--- src/rtl/mem_port_arbiter.sv ---
// rtl/mem_port_arbiter.sv - shares one fixed-latency memory port between icache refill and core data.
module mem_port_arbiter #(
    parameter int DATABITWIDTH       = 16,
    parameter int ADDRESSWIDTH       = 10,
    parameter int LINESIZE           = 8,
    parameter int EXT_MEMORY_LATENCY = 1
) (
    input  logic                    clk,
    input  logic                    rst,
    input  logic                    clk_en,
    input  logic                    i_req,
    input  logic [ADDRESSWIDTH-1:0] i_addr,
    output logic                    i_ack,
    output logic                    i_rvalid,
    output logic [DATABITWIDTH-1:0] i_rdata,
    output logic                    i_last,
    input  logic                    d_req,
    input  logic                    d_we,
    input  logic [ADDRESSWIDTH-1:0] d_addr,
    input  logic [DATABITWIDTH-1:0] d_wdata,
    output logic                    d_ack,
    output logic                    d_rvalid,
    output logic [DATABITWIDTH-1:0] d_rdata,
    output logic [ADDRESSWIDTH-1:0] mem_addr,
    output logic                    mem_we,
    output logic [DATABITWIDTH-1:0] mem_wdata,
    input  logic [DATABITWIDTH-1:0] mem_rdata,
    output logic                    ic_invalidate,
    output logic [ADDRESSWIDTH-1:0] ic_invalidate_address
);

    localparam int OFFS = $clog2(LINESIZE);
    localparam int CW   = (EXT_MEMORY_LATENCY > 1) ? $clog2(EXT_MEMORY_LATENCY) : 1;
    localparam logic [CW-1:0]   LAT_LAST  = CW'(EXT_MEMORY_LATENCY - 1);
    localparam logic [OFFS-1:0] WORD_LAST = OFFS'(LINESIZE - 1);

    typedef enum logic [1:0] {IDLE, I_BURST, D_ACCESS} state_t;

    state_t                  state_q, state_d;
    logic [CW-1:0]           lat_cnt_q, lat_cnt_d;
    logic [OFFS-1:0]         word_q, word_d;
    logic                    last_grant_q, last_grant_d;   // 1 = I-port won last
    logic [ADDRESSWIDTH-1:0] mem_addr_q, mem_addr_d;
    logic                    mem_we_q, mem_we_d;
    logic [DATABITWIDTH-1:0] mem_wdata_q, mem_wdata_d;
    logic                    inv_q, inv_d;
    logic [ADDRESSWIDTH-1:0] inv_addr_q, inv_addr_d;

    logic win_last;
    logic pick_i;
    logic pick_d;
    logic unused_i_addr_offs;

    // Line offset bits of the refill address are replaced by the word pointer.
    assign unused_i_addr_offs = ^i_addr[OFFS-1:0];

    assign win_last = (lat_cnt_q == LAT_LAST);
    assign pick_i   = i_req & (~d_req | ~last_grant_q);
    assign pick_d   = d_req & ~pick_i;

    always_comb begin
        state_d      = state_q;
        lat_cnt_d    = lat_cnt_q;
        word_d       = word_q;
        last_grant_d = last_grant_q;
        mem_addr_d   = mem_addr_q;
        mem_we_d     = mem_we_q;
        mem_wdata_d  = mem_wdata_q;
        inv_d        = 1'b0;
        inv_addr_d   = inv_addr_q;
        i_ack        = 1'b0;
        i_rvalid     = 1'b0;
        i_rdata      = '0;
        i_last       = 1'b0;
        d_ack        = 1'b0;
        d_rvalid     = 1'b0;
        d_rdata      = '0;

        case (state_q)
            IDLE: begin
                i_ack = clk_en & ~rst & pick_i;
                d_ack = clk_en & ~rst & pick_d;
                if (pick_i) begin
                    state_d      = I_BURST;
                    lat_cnt_d    = '0;
                    word_d       = '0;
                    last_grant_d = 1'b1;
                    mem_addr_d   = {i_addr[ADDRESSWIDTH-1:OFFS], {OFFS{1'b0}}};
                    mem_we_d     = 1'b0;
                end else if (pick_d) begin
                    state_d      = D_ACCESS;
                    lat_cnt_d    = '0;
                    last_grant_d = 1'b0;
                    mem_addr_d   = d_addr;
                    mem_we_d     = d_we;
                    mem_wdata_d  = d_wdata;
                    inv_d        = d_we;
                    if (d_we) begin
                        inv_addr_d = d_addr;
                    end
                end
            end

            I_BURST: begin
                i_rvalid = clk_en & win_last;
                i_last   = clk_en & win_last & (word_q == WORD_LAST);
                if (clk_en & win_last) begin
                    i_rdata = mem_rdata;
                end
                if (win_last) begin
                    lat_cnt_d = '0;
                    if (word_q == WORD_LAST) begin
                        state_d = IDLE;
                        word_d  = '0;
                    end else begin
                        word_d     = word_q + OFFS'(1);
                        mem_addr_d = {mem_addr_q[ADDRESSWIDTH-1:OFFS], word_q + OFFS'(1)};
                    end
                end else begin
                    lat_cnt_d = lat_cnt_q + CW'(1);
                end
            end

            D_ACCESS: begin
                d_rvalid = clk_en & win_last;
                if (clk_en & win_last & ~mem_we_q) begin
                    d_rdata = mem_rdata;
                end
                if (win_last) begin
                    state_d   = IDLE;
                    lat_cnt_d = '0;
                    mem_we_d  = 1'b0;
                end else begin
                    lat_cnt_d = lat_cnt_q + CW'(1);
                end
            end

            default: begin
                state_d = IDLE;
            end
        endcase
    end

    // clk_en low freezes every register, which also stretches the access window.
    always_ff @(posedge clk or posedge rst) begin
        if (rst) begin
            state_q      <= IDLE;
            lat_cnt_q    <= '0;
            word_q       <= '0;
            last_grant_q <= 1'b0;
            mem_addr_q   <= '0;
            mem_we_q     <= 1'b0;
            mem_wdata_q  <= '0;
            inv_q        <= 1'b0;
            inv_addr_q   <= '0;
        end else if (clk_en) begin
            state_q      <= state_d;
            lat_cnt_q    <= lat_cnt_d;
            word_q       <= word_d;
            last_grant_q <= last_grant_d;
            mem_addr_q   <= mem_addr_d;
            mem_we_q     <= mem_we_d;
            mem_wdata_q  <= mem_wdata_d;
            inv_q        <= inv_d;
            inv_addr_q   <= inv_addr_d;
        end
    end

    assign mem_addr              = mem_addr_q;
    assign mem_we                = mem_we_q;
    assign mem_wdata             = mem_wdata_q;
    assign ic_invalidate         = inv_q & clk_en;
    assign ic_invalidate_address = inv_addr_q;

endmodule

--- config.mk ---
export PLATFORM = asap7
export DESIGN_NAME = mem_port_arbiter
export DESIGN_NICKNAME = d
export VERILOG_FILES = /design/src/rtl/mem_port_arbiter.sv
export SDC_FILE = /design/constraint.sdc
export NUM_CORES = 1
export LEC_CHECK = 0
export BUFFER_PORTS_ARGS = -buffer_cell BUFx3_ASAP7_75t_R
export CAP_MARGIN = 20
export CORE_ASPECT_RATIO = 0.7
export CORE_MARGIN = 1.5
export CORE_UTILIZATION = 45
export CORNER = TC
export DETAILED_ROUTE_END_ITERATION = 10
export PLACE_DENSITY = 0.76
export SLEW_MARGIN = 10
export SYNTH_ARGS = -nofsm -noshare
export SYNTH_HDL_FRONTEND = slang
export SYNTH_SLANG_ARGS = --single-unit
--- constraint.sdc ---
# times in ps, capacitances in fF
create_clock -name clk -period 279 [get_ports clk]
set_input_delay 27.9 -clock clk [delete_from_list [all_inputs] [get_ports clk]]
set_output_delay 27.9 -clock clk [all_outputs]
set_load 3 [all_outputs]
* After elaboration in Yosys (flattened, before gate mapping)
Cells that the tools add are included.
Operators by class: add/subtract/negate cells 2, equal/unequal tests 9, mux-type cells 36, bitwise operators 17, reduce and logical (&&, ||, !) cells 15
Operators by type and width (number):
- $mux 16 | 4
- $mux 10 | 2
- $pmux 10 s2 | 1
- $reduce_and 4->1 | 4
- $mux 1 | 15
- $mux 3 | 5
- $reduce_and 5->1 | 3
- $mux 2 | 5
- $ne 2x2->1 const B | 5
- $and 1x1->1 | 9
- $reduce_bool 2->1 | 4
- $not 1->1 | 7
- $pmux 2 s3 | 1
- $pmux 3 s2 | 1
- $reduce_and 3->1 | 2
- $pmux 1 s2 | 2
- $add 3x1->3 const B | 1
- $eq 3x3->1 const B | 1
- $ne 3x3->1 const B | 1
- $eq 2x1->1 const B | 1
- $eq 2x2->1 const B | 1
- $logic_not 2->1 | 1
- $reduce_or 2->1 | 1
- $add 1x1->1 const B | 1
- $or 1x1->1 | 1
Storage, ports and cells: register bits after elaboration 45, bits of input ports 58, output and inout port bits 75, logic and storage cells 89

* Longest topological paths before layout
Gate-level depths: netlist of run 1.
depth after elaboration 8, gate-level depth with buffers 7, gate-level depth less buffers 4

* Worst setup path after synthesis of run 1
OpenSTA, ideal clock, no wires.
kind flip-flop to output port, start point reg state_q[1], end point out d_rdata[0], arrival time 234.0 ps, data required time 251.1 ps, slack 17.1 ps, stages on the path, launching flop included 5, buffers on the path 1, cells stage by stage DFFASRHQNx1 > INVx1 > AND3x2 > BUFx3 > AND3x1
Between the ends: cells in the longest elaborated chain, start to end 2
Ends and longest elaborated chain:
- start, declared | line 39 | state_t state_q, state_d;
- start signal, assigned | line 157 | state_q <= state_d;
- $eq 2x2->1 | line 79 | case (state_q)
- $mux 16 | line 79
- end, declared | line 23 | output logic [DATABITWIDTH-1:0] d_rdata,
Every way passes these cells.

* Final worst setup path of run 1
start point reg state_q[0], end point out d_rdata[10]
The elaborated chain is that of the path after synthesis.

==> Flow_metrics.wiki, run 1 <==
{| class="wikitable"
! Metric !! Value
|-
| Number of filler cells placed in the layout || 390
|-
| Critical-path cell with the highest stage delay || DFFASRHQNx1
|-
| Number of global-route vias before repair || 3187
|-
| Min Tclk post-route || 272.4 ps
|-
| Type of origin of the critical path || flop
|-
| Power per Cell Area || around 21000 nW/µm²
|-
| Final setup vio count || 0
|-
| Commonest non-fill, non-tap cell in the layout || BUFx3
|-
| Number of buffers inserted during clock tree synthesis || 5
|-
| Number of antenna cells inserted || 0
|-
| Library cell appearing most often on the critical path || BUFx3
|-
| Worst Setup Path Type || flop to primary output
|-
| Antenna Nets Post-Route || 0
|-
| Layout area overhead || 49.96%
|-
| Number of hold-slack violations in the final timing report || 0
|-
| Clock insertion delay at the later pin of the skew report || 55 ps
|-
| Flop and latch count out of synthesis || 44
|-
| Die outline area || 145.4 µm²
|-
| Final estimated routing congestion in global placement || 0.5328
|-
| Die Height || approximately 11 µm
|-
| First-pass GRT wire length || ~1600 µm
|-
| DR iter-0 viols || 95
|-
| Critical Path Max Stage Delay || roughly 73 ps
|-
| Worst Path Required || roughly 250 ps
|-
| Clock Tree Buf Depth || 2
|-
| Mean instance size in the synthesized netlist || approximately 0.13 µm²
|-
| Global router's overall resource usage || approximately 8.3%
|-
| Proportion of layout cells with a drive suffix above 1 || between 50 and 60%
|-
| Max-slew violation count || 0
|-
| Data arrival time of the worst path || approximately 240 ps
|-
| Largest clock skew in the final design || 3.011 ps
|-
| Clock Tree Root || BUFx4
|-
| Worst slack after detailed placement || around 14 ps
|-
| Clock transition at the register clock pins on the worst setup and hold paths after CTS || 24 ps
|-
| Pin count of the biggest net entering global routing || 45
|-
| Worst path setup slack after routing || around 6.6 ps
|-
| Average wire length per cell after detail routing || 1.924 µm
|-
| Leakage power figure || around 47 nW
|-
| Distinct cell type count after synthesis || 27
|-
| Setup TNS || 0 ps
|-
| TritonCTS clock tree || built
|-
| Path class of the lowest-slack min-delay path || input pin to flop
|-
| Count of pins on the block boundary || ~130
|-
| Most frequent cells in the layout || BUFx3, DFFASRHQNx1, TIEHIx1
|-
| Remaining design rule violation count || 0
|-
| Total buffers and inverters traversed by the critical path || 2
|-
| Setup crit end kind || primary output
|-
| Sequential fraction of the synthesis area || a little under half
|-
| Horizontal die dimension || roughly 14 µm
|-
| Category of cells accounting for the largest share of critical-path delay || flip-flops
|-
| Slew HR || roughly 59%
|-
| CORE AREA || between 70 and 80 µm²
|-
| Clock Sink Count || 44
|-
| Number of H-tree levels || 2
|-
| CP Cell Sequence || BUFx3 -> AND3x4 -> AND3x1 -> BUFx3
|-
| Initial standard-cell utilization of the core || a little under half
|-
| Reported max-cap violation count || 0
|-
| Total via count in the routed design || between 3000 and 4000
|-
| Worst slew pin tran || 131.7 ps
|-
| Unrepaired setup endpoints after global routing || no
|-
| HPWL Detailed || around 770 µm
|-
| Maximum net fanout on the critical path || 9
|-
| Number of standard cells after synthesis || approximately 280
|-
| Outcome || finished clean
|-
| FMAX || 3671 MHz
|-
| Netlist area before placement || approximately 37 µm²
|-
| Total detailed-routing wirelength || just over 1000 µm
|-
| Peak supply drop || 0.009171 V
|-
| Number of I/O port buffers || roughly 130
|-
| Share of the clock period used by the worst path after layout || between 90% and 100%
|-
| Mean number of vias per cell || 6.326
|-
| Synthesis warning total || 1
|-
| Standard-cell row count || 27
|-
| Remaining global-route overflow || 0
|-
| Total number of nets in the final design || ~540
|-
| Number of iterations in the first detailed-routing pass || 4
|}
==> worst register-to-register path, stage delays in order, from the launching register on <==
cell and delay [ps]:
DFFASRHQNx1 61, BUFx6f 24, NAND2x2 12, OR4x1 53, BUFx3 48, NAND2x1 24, OA21x2 24
==> sequential cells by signal (all words and copies together), names as in the netlist <==
register and cells:
word_q 3, inv_q 1, ic_invalidate_address 10, mem_wdata 16
mem_addr 10, state_q 2, last_grant_q 1, mem_we 1
==> synth_stat cells <==
cell type    number  area share [%]
DFFASRHQNx1      44              46
INVx1            44             5.3
OA21x2           40              11
AND3x1           37             8.8
NAND2x1          28             6.7
AO21x1           19             4.5
OA211x2          11             3.5
BUFx2            10             2.0
BUFx3             5             1.2
BUFx6f            5             2.0
OAI21x1           5             1.6
AND2x2            4            0.96
AOI21x1           4             1.3
OR2x2             3            0.72
OR4x1             3            0.84
AO32x1            2            0.64
AND3x2            1            0.28
AO22x1            1            0.36
BUFx4f            1            0.32
INVx2             1            0.16
NAND2x2           1            0.40
NOR2x1            1            0.24
NOR3x1            1            0.44
OR3x1             1            0.24
OR5x1             1            0.32
TIEHIx1           1            0.12
XOR2x2            1            0.44
==> final timing paths <==
kind | startpoint | end | slack (ps) | cells past startpoint
max | state_q[0]$_DFFE_PP0P_ | d_rdata[10] | 7 | 4
min | d_wdata[13] | mem_wdata[13]$_DFFE_PP0P_ | 7 | 3
max reg2reg | state_q[1]$_DFFE_PP0P_ | mem_wdata[4]$_DFFE_PP0P_ | 17 | 6
min reg2reg | inv_q$_DFFE_PP0P_ | inv_q$_DFFE_PP0P_ | 57 | 1
max in group asynchronous | rst | word_q[2]$_DFFE_PP0P_ | 229 | 3
min in group asynchronous | rst | state_q[1]$_DFFE_PP0P_ | 17 | 3
==> logic make-up (layout without fill, tap and decap cells) <==
logic type / count (synthesis) / in the layout / share of synthesized area (%)
AO/OA/AOI/OAI: 82 / 82 / 23.05
AND/OR/NAND/NOR: 81 / 82 / 19.94
flip-flops: 44 / 44 / 45.54
buffers and inverters: 66 / 230 / 10.91
other: 1 / 44 / 0.1194
XOR/XNOR: 1 / 1 / 0.4379
==> layer usage <==
metal  vias to the layer above  track usage [%]  part of all wire [%]  wire length (µm)
M1                        1277                -                     -                 -
M2                        1716            18.16                    33               341
M3                         297            15.26                    44               459
M4                         107            2.807                    12               127
M5                           0            4.694                    10               104
M6                           0                0                     0                 0
M7                           -                0                     0                 0
==> repair_timing <==
| item | CTS | global route |
|---|---|---|
| hold buffers | 28 | 0 |
| resized for setup | 10 | 9 |
| endpoints found under the hold margin | 29 | 0 |
| pin swaps | 1 | 2 |
| endpoints found under the setup margin | 37 | 36 |
| setup buffers | 6 | 3 |
| gates cloned | 1 | 2 |
==> where the power goes <==
part           internal, mW  switching [mW]
Sequential            0.318          0.0639
Clock                0.0511          0.0554
Combinational         0.344           0.315
==> through the flow <==
stage          hold slack, ps  instances  power (mW)  cell area [µm²]  util (%)
3_3_place_gp            52.42        491       1.001            50.39     64.32
4_1_cts                 6.689        533       1.139            54.30     69.31
3_5_place_dp            52.47        491       1.007            50.39     64.32
5_1_grt                 5.155        537       1.189            54.92     70.11
2_1_floorplan           38.57        318      0.8120            38.51         -
6_report                7.283        537       1.149            54.92     70.11
==> cell type report <==
cell class | instances | area [µm²] | area share, %
clock buffers | 7 | 0.7873 | 1.434
multi-input cells | 165 | 16.45 | 29.94
tie cells | 44 | 1.925 | 3.504
flip-flops and latches | 44 | 16.68 | 30.37
well taps | 54 | 1.575 | 2.867
repair buffers | 178 | 15.47 | 28.17
inverters | 45 | 2.041 | 3.716
Power figures use the tool's default switching activity.
==> run 2, diff against run 1 <==
--- a/config.mk
+++ b/config.mk
@@ -5,14 +5,14 @@
 export SDC_FILE = /design/constraint.sdc
 export NUM_CORES = 1
 export LEC_CHECK = 0
-export BUFFER_PORTS_ARGS = -buffer_cell BUFx3_ASAP7_75t_R
 export CAP_MARGIN = 20
 export CORE_ASPECT_RATIO = 0.7
 export CORE_MARGIN = 1.5
 export CORE_UTILIZATION = 45
 export CORNER = TC
 export DETAILED_ROUTE_END_ITERATION = 10
-export PLACE_DENSITY = 0.76
+export DONT_BUFFER_PORTS = 1
+export PLACE_DENSITY = 0.61
 export SLEW_MARGIN = 10
 export SYNTH_ARGS = -nofsm -noshare
 export SYNTH_HDL_FRONTEND = slang
==> Flow_metrics.wiki, run 2 (same netlist as run 1, synthesis figures left out) <==
{| class="wikitable"
! Metric !! Value
|-
| Critical-path cell with the highest stage delay || DFFASRHQNx1
|-
| Final estimated routing congestion in global placement || 0.5179
|-
| Power per Cell Area || approximately 22000 nW/µm²
|-
| Reported max-cap violation count || 0
|-
| Number of placed cells counting well taps || between 300 and 400
|-
| Number of filler cells placed in the layout || 455
|-
| Maximum net fanout on the critical path || 3
|-
| Hold Slack || 3.426 ps
|-
| Number of global-route vias before repair || around 2800
|-
| Average wire length per cell after detail routing || approximately 2.2 µm
|-
| Type of origin of the critical path || flop
|-
| Antenna Nets Post-Route || 0
|-
| Register share of total power || 37.1%
|-
| Number of I/O port buffers || 0
|-
| Tot Pwr || a little over 1 mW
|-
| M2 layer wirelength in the final routing || 358 µm
|-
| Non-Filler Instances || 445
|-
| Share of the clock period used by the worst path after layout || 103.9%
|-
| Die outline area || approximately 150 µm²
|-
| Number of antenna cells inserted || 0
|-
| Clock transition at the register clock pins on the worst setup and hold paths after CTS || about 25 ps
|-
| Standard-cell row count || 27
|-
| Worst slew pin tran || ~140 ps
|-
| Routed length on M3 || about 400 µm
|-
| Leakage power figure || 34.36 nW
|-
| Number of iterations in the first detailed-routing pass || 3
|-
| Clock Sink Count || 44
|-
| Final setup vio count || 6
|-
| Violations in the final reports || setup timing
|-
| Share of power burned in the clock network || a little over a tenth
|-
| Number of H-tree levels || 2
|-
| Initial standard-cell utilization of the core || a little under half
|-
| Area occupied by multi-input gates || 16.94 µm²
|-
| Horizontal die dimension || 13.78 µm
|-
| Total detailed-routing wirelength || approximately 960 µm
|-
| Critical Path Max Stage Delay || 69 ps
|-
| Remaining global-route overflow || 0
|-
| Switching share of power || 40.15%
|-
| TritonCTS clock tree || built
|-
| Clock Tree Buf Depth || 2
|-
| Remaining design rule violation count || 0
|-
| Top Layer Used || M5
|-
| Amount of wire on M4 after detailed routing || ~120 µm
|-
| Pin count of the biggest net entering global routing || 45
|-
| Largest clock skew in the final design || ~2.7 ps
|-
| Combinational group share of total power || between 50% and 60%
|-
| Category of cells accounting for the largest share of critical-path delay || buffers and inverters
|-
| Data arrival time of the worst path || between 200 and 300 ps
|-
| HPWL Detailed || roughly 670 µm
|-
| Worst path setup slack after routing || -10.81 ps
|-
| Setup crit end kind || primary output
|-
| Number of buffers inserted during clock tree synthesis || 5
|-
| Proportion of layout cells with a drive suffix above 1 || 48.85%
|-
| Peak supply drop || 0.008930 V
|-
| Internal Pwr Total || 617.3 µW
|-
| Unrepaired setup endpoints after global routing || yes
|-
| CP Cell Sequence || BUFx3 -> NAND2x2 -> OR4x1 -> BUFx10 -> NOR2x2 -> BUFx6f
|-
| Most frequent cells in the layout || BUFx2, DFFASRHQNx1, TIEHIx1
|-
| Clock insertion delay at the later pin of the skew report || 56 ps
|-
| Global router's overall resource usage || approximately 7.6%
|-
| Path class of the lowest-slack min-delay path || input pin to flop
|-
| Worst Path Required || 251 ps
|-
| Count of pins on the block boundary || between 100 and 150
|-
| FMAX || 3451 MHz
|-
| Mean number of vias per cell || approximately 6.8
|-
| First-pass GRT wire length || about 1400 µm
|-
| Worst Setup Path Type || flop to primary output
|-
| Die Height || between 10 and 15 µm
|-
| Layout area overhead || 27.63%
|-
| Max-slew violation count || 0
|-
| Outcome || finished with violations
|-
| Total net switching power || a little over 400 µW
|-
| Total buffers and inverters traversed by the critical path || 3
|-
| Total number of nets in the final design || about 450
|-
| Slew HR || between 50% and 60%
|-
| Total via count in the routed design || 3007
|-
| Register cell area after layout || ~17 µm²
|-
| CORE AREA || 78.34 µm²
|-
| Max reg flops || 16
|-
| Number of hold-slack violations in the final timing report || 0
|-
| Commonest non-fill, non-tap cell in the layout || BUFx2
|-
| Min Tclk post-route || between 200 and 300 ps
|-
| Worst slack after detailed placement || between 15 and 20 ps
|-
| Clock Tree Root || BUFx4
|-
| DR iter-0 viols || 60
|}
==> run 2: area by class of cell <==
cell class | count | share of cell area [%]
Tap cell | 54 | 3.369
Multi-Input combinational cell | 166 | 36.24
Inverter | 45 | 4.367
Tie cell | 44 | 4.117
Sequential cell | 44 | 35.68
Timing Repair Buffer | 84 | 14.38
Clock buffer | 7 | 1.684
Clock inverter | 1 | 0.1560
==> run 2: through the flow <==
stage	instance area (µm²)	utilization [%]	setup TNS, ps
final	46.74	59.67	-13.07
after global routing	46.74	59.67	-190.7
after CTS	45.56	58.16	-67.60
after detailed placement	39.19	50.03	0
after global placement	39.19	50.03	0
after floorplan	38.51	-	0
==> run 2: repair_timing <==
action,4_1_cts,5_1_grt
gates resized for setup,10,37
setup buffers,5,1
hold endpoints to repair,84,1
endpoints found under the setup margin,37,52
gates cloned,1,3
hold buffers,63,1
pin swaps,2,3
==> run 2: path summary, 6_finish.rpt <==
| path | from | to | slack (ps) | cells past startpoint |
|---|---|---|---|---|
| hold reg to reg | mem_addr[2]$_DFFE_PP0P_ | mem_addr[2]$_DFFE_PP0P_ | 60 | 1 |
| setup / recovery | state_q[1]$_DFFE_PP0P_ | d_ack | -11 | 6 |
| hold / removal | clk_en | mem_we$_DFFE_PP0P_ | 3 | 3 |
| min in group asynchronous | rst | ic_invalidate_address[5]$_DFFE_PP0P_ | 15 | 3 |
| max in group asynchronous | rst | mem_we$_DFFE_PP0P_ | 229 | 3 |
| setup reg to reg | state_q[1]$_DFFE_PP0P_ | mem_wdata[2]$_DFFE_PP0P_ | -0.9 | 7 |
==> run 2: tightest hold or removal path, delay by kind of cell <==
family | cells | cell delay, ps
compound gates | 2 | 29
buf+inv | 1 | 17
==> run 2: layer usage <==
metal	vias to the layer above	global-route usage [%]
M1	1094	-
M2	1606	16.90
M3	228	13.29
M4	79	4.037
M5	0	3.385
M6	0	0
M7	-	0
==> run 2: power by group through the flow <==
stage | clock network [mW] | registers [mW] | logic, mW
3_5_place_dp | 0 | 0.391 | 0.460
6_report | 0.114 | 0.382 | 0.535
5_1_grt | 0.119 | 0.388 | 0.560
3_3_place_gp | 0 | 0.389 | 0.457
4_1_cts | 0.114 | 0.382 | 0.524
2_1_floorplan | 0 | 0.379 | 0.433
==> run 3, diff against run 2 <==
--- a/config.mk
+++ b/config.mk
@@ -6,13 +6,15 @@
 export NUM_CORES = 1
 export LEC_CHECK = 0
 export CAP_MARGIN = 20
+export CELL_PAD_IN_SITES_DETAIL_PLACEMENT = 1
+export CELL_PAD_IN_SITES_GLOBAL_PLACEMENT = 1
 export CORE_ASPECT_RATIO = 0.7
 export CORE_MARGIN = 1.5
 export CORE_UTILIZATION = 45
 export CORNER = TC
 export DETAILED_ROUTE_END_ITERATION = 10
 export DONT_BUFFER_PORTS = 1
-export PLACE_DENSITY = 0.61
+export PLACE_DENSITY = 0.77
 export SLEW_MARGIN = 10
 export SYNTH_ARGS = -nofsm -noshare
 export SYNTH_HDL_FRONTEND = slang
==> Flow_metrics.wiki, run 3 (same netlist as run 1, synthesis figures left out) <==
{| class="wikitable"
! Metric !! Value
|-
| Register cell area after layout || 16.68 µm²
|-
| Total net switching power || 431.2 µW
|-
| Setup TNS || -75.26 ps
|-
| Outcome || finished with violations
|-
| First-pass GRT wire length || approximately 1600 µm
|-
| Number of I/O port buffers || 0
|-
| Clock Tree Root || BUFx4
|-
| Die Height || between 10 and 15 µm
|-
| Final setup vio count || 24
|-
| Internal Pwr Total || between 600 and 700 µW
|-
| Violations in the final reports || setup timing
|-
| DR iter-0 viols || 51
|-
| Number of hold-slack violations in the final timing report || 0
|-
| Area occupied by multi-input gates || 17.80 µm²
|-
| Total number of nets in the final design || ~450
|-
| Share of power burned in the clock network || between 10% and 20%
|-
| Total buffers and inverters traversed by the critical path || 2
|-
| Total detailed-routing wirelength || ~1100 µm
|-
| Commonest non-fill, non-tap cell in the layout || BUFx2
|-
| Worst R2R Setup Slack || about 8.7 ps
|-
| Initial standard-cell utilization of the core || a little under half
|-
| Mean number of vias per cell || slightly below 7
|-
| CORE AREA || 78.34 µm²
|-
| Leakage power figure || approximately 36 nW
|-
| Horizontal die dimension || between 10 and 15 µm
|-
| Non-Filler Instances || around 440
|-
| Standard-cell row count || 27
|-
| Worst Path Required || ~250 ps
|-
| Reported max-cap violation count || 0
|-
| Total via count in the routed design || 3074
|-
| Number of global-route vias before repair || between 2000 and 3000
|-
| Antenna Nets Post-Route || 0
|-
| Max-slew violation count || 0
|-
| Remaining global-route overflow || 0
|-
| Worst Setup Path Type || flop to primary output
|-
| Pin count of the biggest net entering global routing || 45
|-
| Number of buffers inserted during clock tree synthesis || 5
|-
| Path class of the lowest-slack min-delay path || input pin to flop
|-
| Clock Sink Count || 44
|-
| Setup crit end kind || primary output
|-
| Worst path setup slack after routing || -6.064 ps
|-
| Count of pins on the block boundary || between 100 and 150
|-
| HPWL Detailed || 688.8 µm
|-
| Most frequent cells in the layout || BUFx2, DFFASRHQNx1, TIEHIx1
|-
| CP Cell Sequence || BUFx3 -> INVx3 -> AND3x4 -> AND3x2
|-
| Number of H-tree levels || 2
|-
| Critical-path cell with the highest stage delay || DFFASRHQNx1
|-
| Clock Tree Buf Depth || 2
|-
| FMAX || about 3500 MHz
|-
| Final estimated routing congestion in global placement || roughly 0.55
|-
| Number of placed cells counting well taps || approximately 370
|-
| Combinational group share of total power || 54.2%
|-
| Worst slew pin tran || about 140 ps
|-
| Remaining design rule violation count || 0
|-
| Number of filler cells placed in the layout || 606
|-
| Register share of total power || 35.4%
|-
| TritonCTS clock tree || built
|-
| Slew HR || a little under three fifths
|-
| Peak supply drop || roughly 0.0081 V
|-
| Die outline area || ~150 µm²
|-
| Global router's overall resource usage || 8.434%
|-
| Clock transition at the register clock pins on the worst setup and hold paths after CTS || around 24 ps
|-
| Post-Route Utilization || between 60% and 70%
|-
| Critical Path Max Stage Delay || roughly 76 ps
|-
| Maximum net fanout on the critical path || 8
|-
| Number of iterations in the first detailed-routing pass || 2
|-
| Largest clock skew in the final design || 2.939 ps
|-
| Layout area overhead || 30.33%
|-
| Share of the clock period used by the worst path after layout || 102.2%
|-
| Switching share of power || 39.92%
|-
| Data arrival time of the worst path || approximately 260 ps
|-
| Number of antenna cells inserted || 0
|-
| Max reg flops || 16
|-
| Type of origin of the critical path || flop
|-
| Average wire length per cell after detail routing || around 2.4 µm
|-
| Min Tclk post-route || about 290 ps
|-
| Worst slack after detailed placement || approximately 25 ps
|-
| Category of cells accounting for the largest share of critical-path delay || flip-flops
|-
| Unrepaired setup endpoints after global routing || yes
|-
| Power per Cell Area || around 23000 nW/µm²
|-
| Clock insertion delay at the later pin of the skew report || between 50 and 60 ps
|-
| Proportion of layout cells with a drive suffix above 1 || between 40% and 50%
|}
==> run 3: worst paths after layout <==
kind | from | end | depth (start not counted)
setup / recovery | state_q[1]$_DFFE_PP0P_ | d_rdata[4] | 4
hold / removal | clk_en | state_q[0]$_DFFE_PP0P_ | 2
setup reg to reg | last_grant_q$_DFFE_PP0P_ | ic_invalidate_address[5]$_DFFE_PP0P_ | 6
hold reg to reg | mem_addr[2]$_DFFE_PP0P_ | mem_addr[2]$_DFFE_PP0P_ | 1
max in group asynchronous | rst | mem_addr[2]$_DFFE_PP0P_ | 3
min in group asynchronous | rst | word_q[2]$_DFFE_PP0P_ | 3
==> run 3: per-stage QoR <==
| stage | instance area [µm²] | hold slack [ps] | total power, mW |
|---|---|---|---|
| floorplan | 38.51 | 38.57 | 0.8120 |
| global route | 47.73 | 0.9483 | 1.119 |
| CTS | 46.22 | 0.4688 | 1.064 |
| global placement | 39.42 | 25.60 | 0.8495 |
| detailed placement | 39.42 | 26.16 | 0.8566 |
| finish | 47.73 | 2.147 | 1.080 |
==> run 3: cell type report <==
type / instances / share of cell area [%]
Multi-Input combinational cell: 166 / 37.29
Tap cell: 54 / 3.299
Sequential cell: 44 / 34.94
Inverter: 45 / 4.246
Clock inverter: 1 / 0.1527
Clock buffer: 7 / 1.649
Tie cell: 44 / 4.032
Timing Repair Buffer: 83 / 14.39
==> run 3: repair_timing <==
action,in CTS,in global routing
gates cloned,3,0
endpoints found under the setup margin,37,47
endpoints found under the hold margin,84,0
setup buffers,6,2
gates resized for setup,28,24
hold buffers,60,0
pin swaps,2,3
==> run 3: power by group through the flow <==
stage	clock network, mW	logic, mW	registers (mW)
2_1_floorplan	0	0.433	0.379
3_3_place_gp	0	0.457	0.392
3_5_place_dp	0	0.462	0.395
4_1_cts	0.115	0.561	0.388
5_1_grt	0.118	0.613	0.388
6_report	0.113	0.585	0.382
==> run 3: routing by layer <==
metal	routed length, µm	share of wire (%)	vias up	GRT usage, %
M7	0	0	-	0
M6	0	0	0	0
M5	86	8.1	0	3.385
M4	127	12	82	4.144
M3	470	44	263	15.91
M2	376	35	1637	17.90
M1	-	-	1092	-
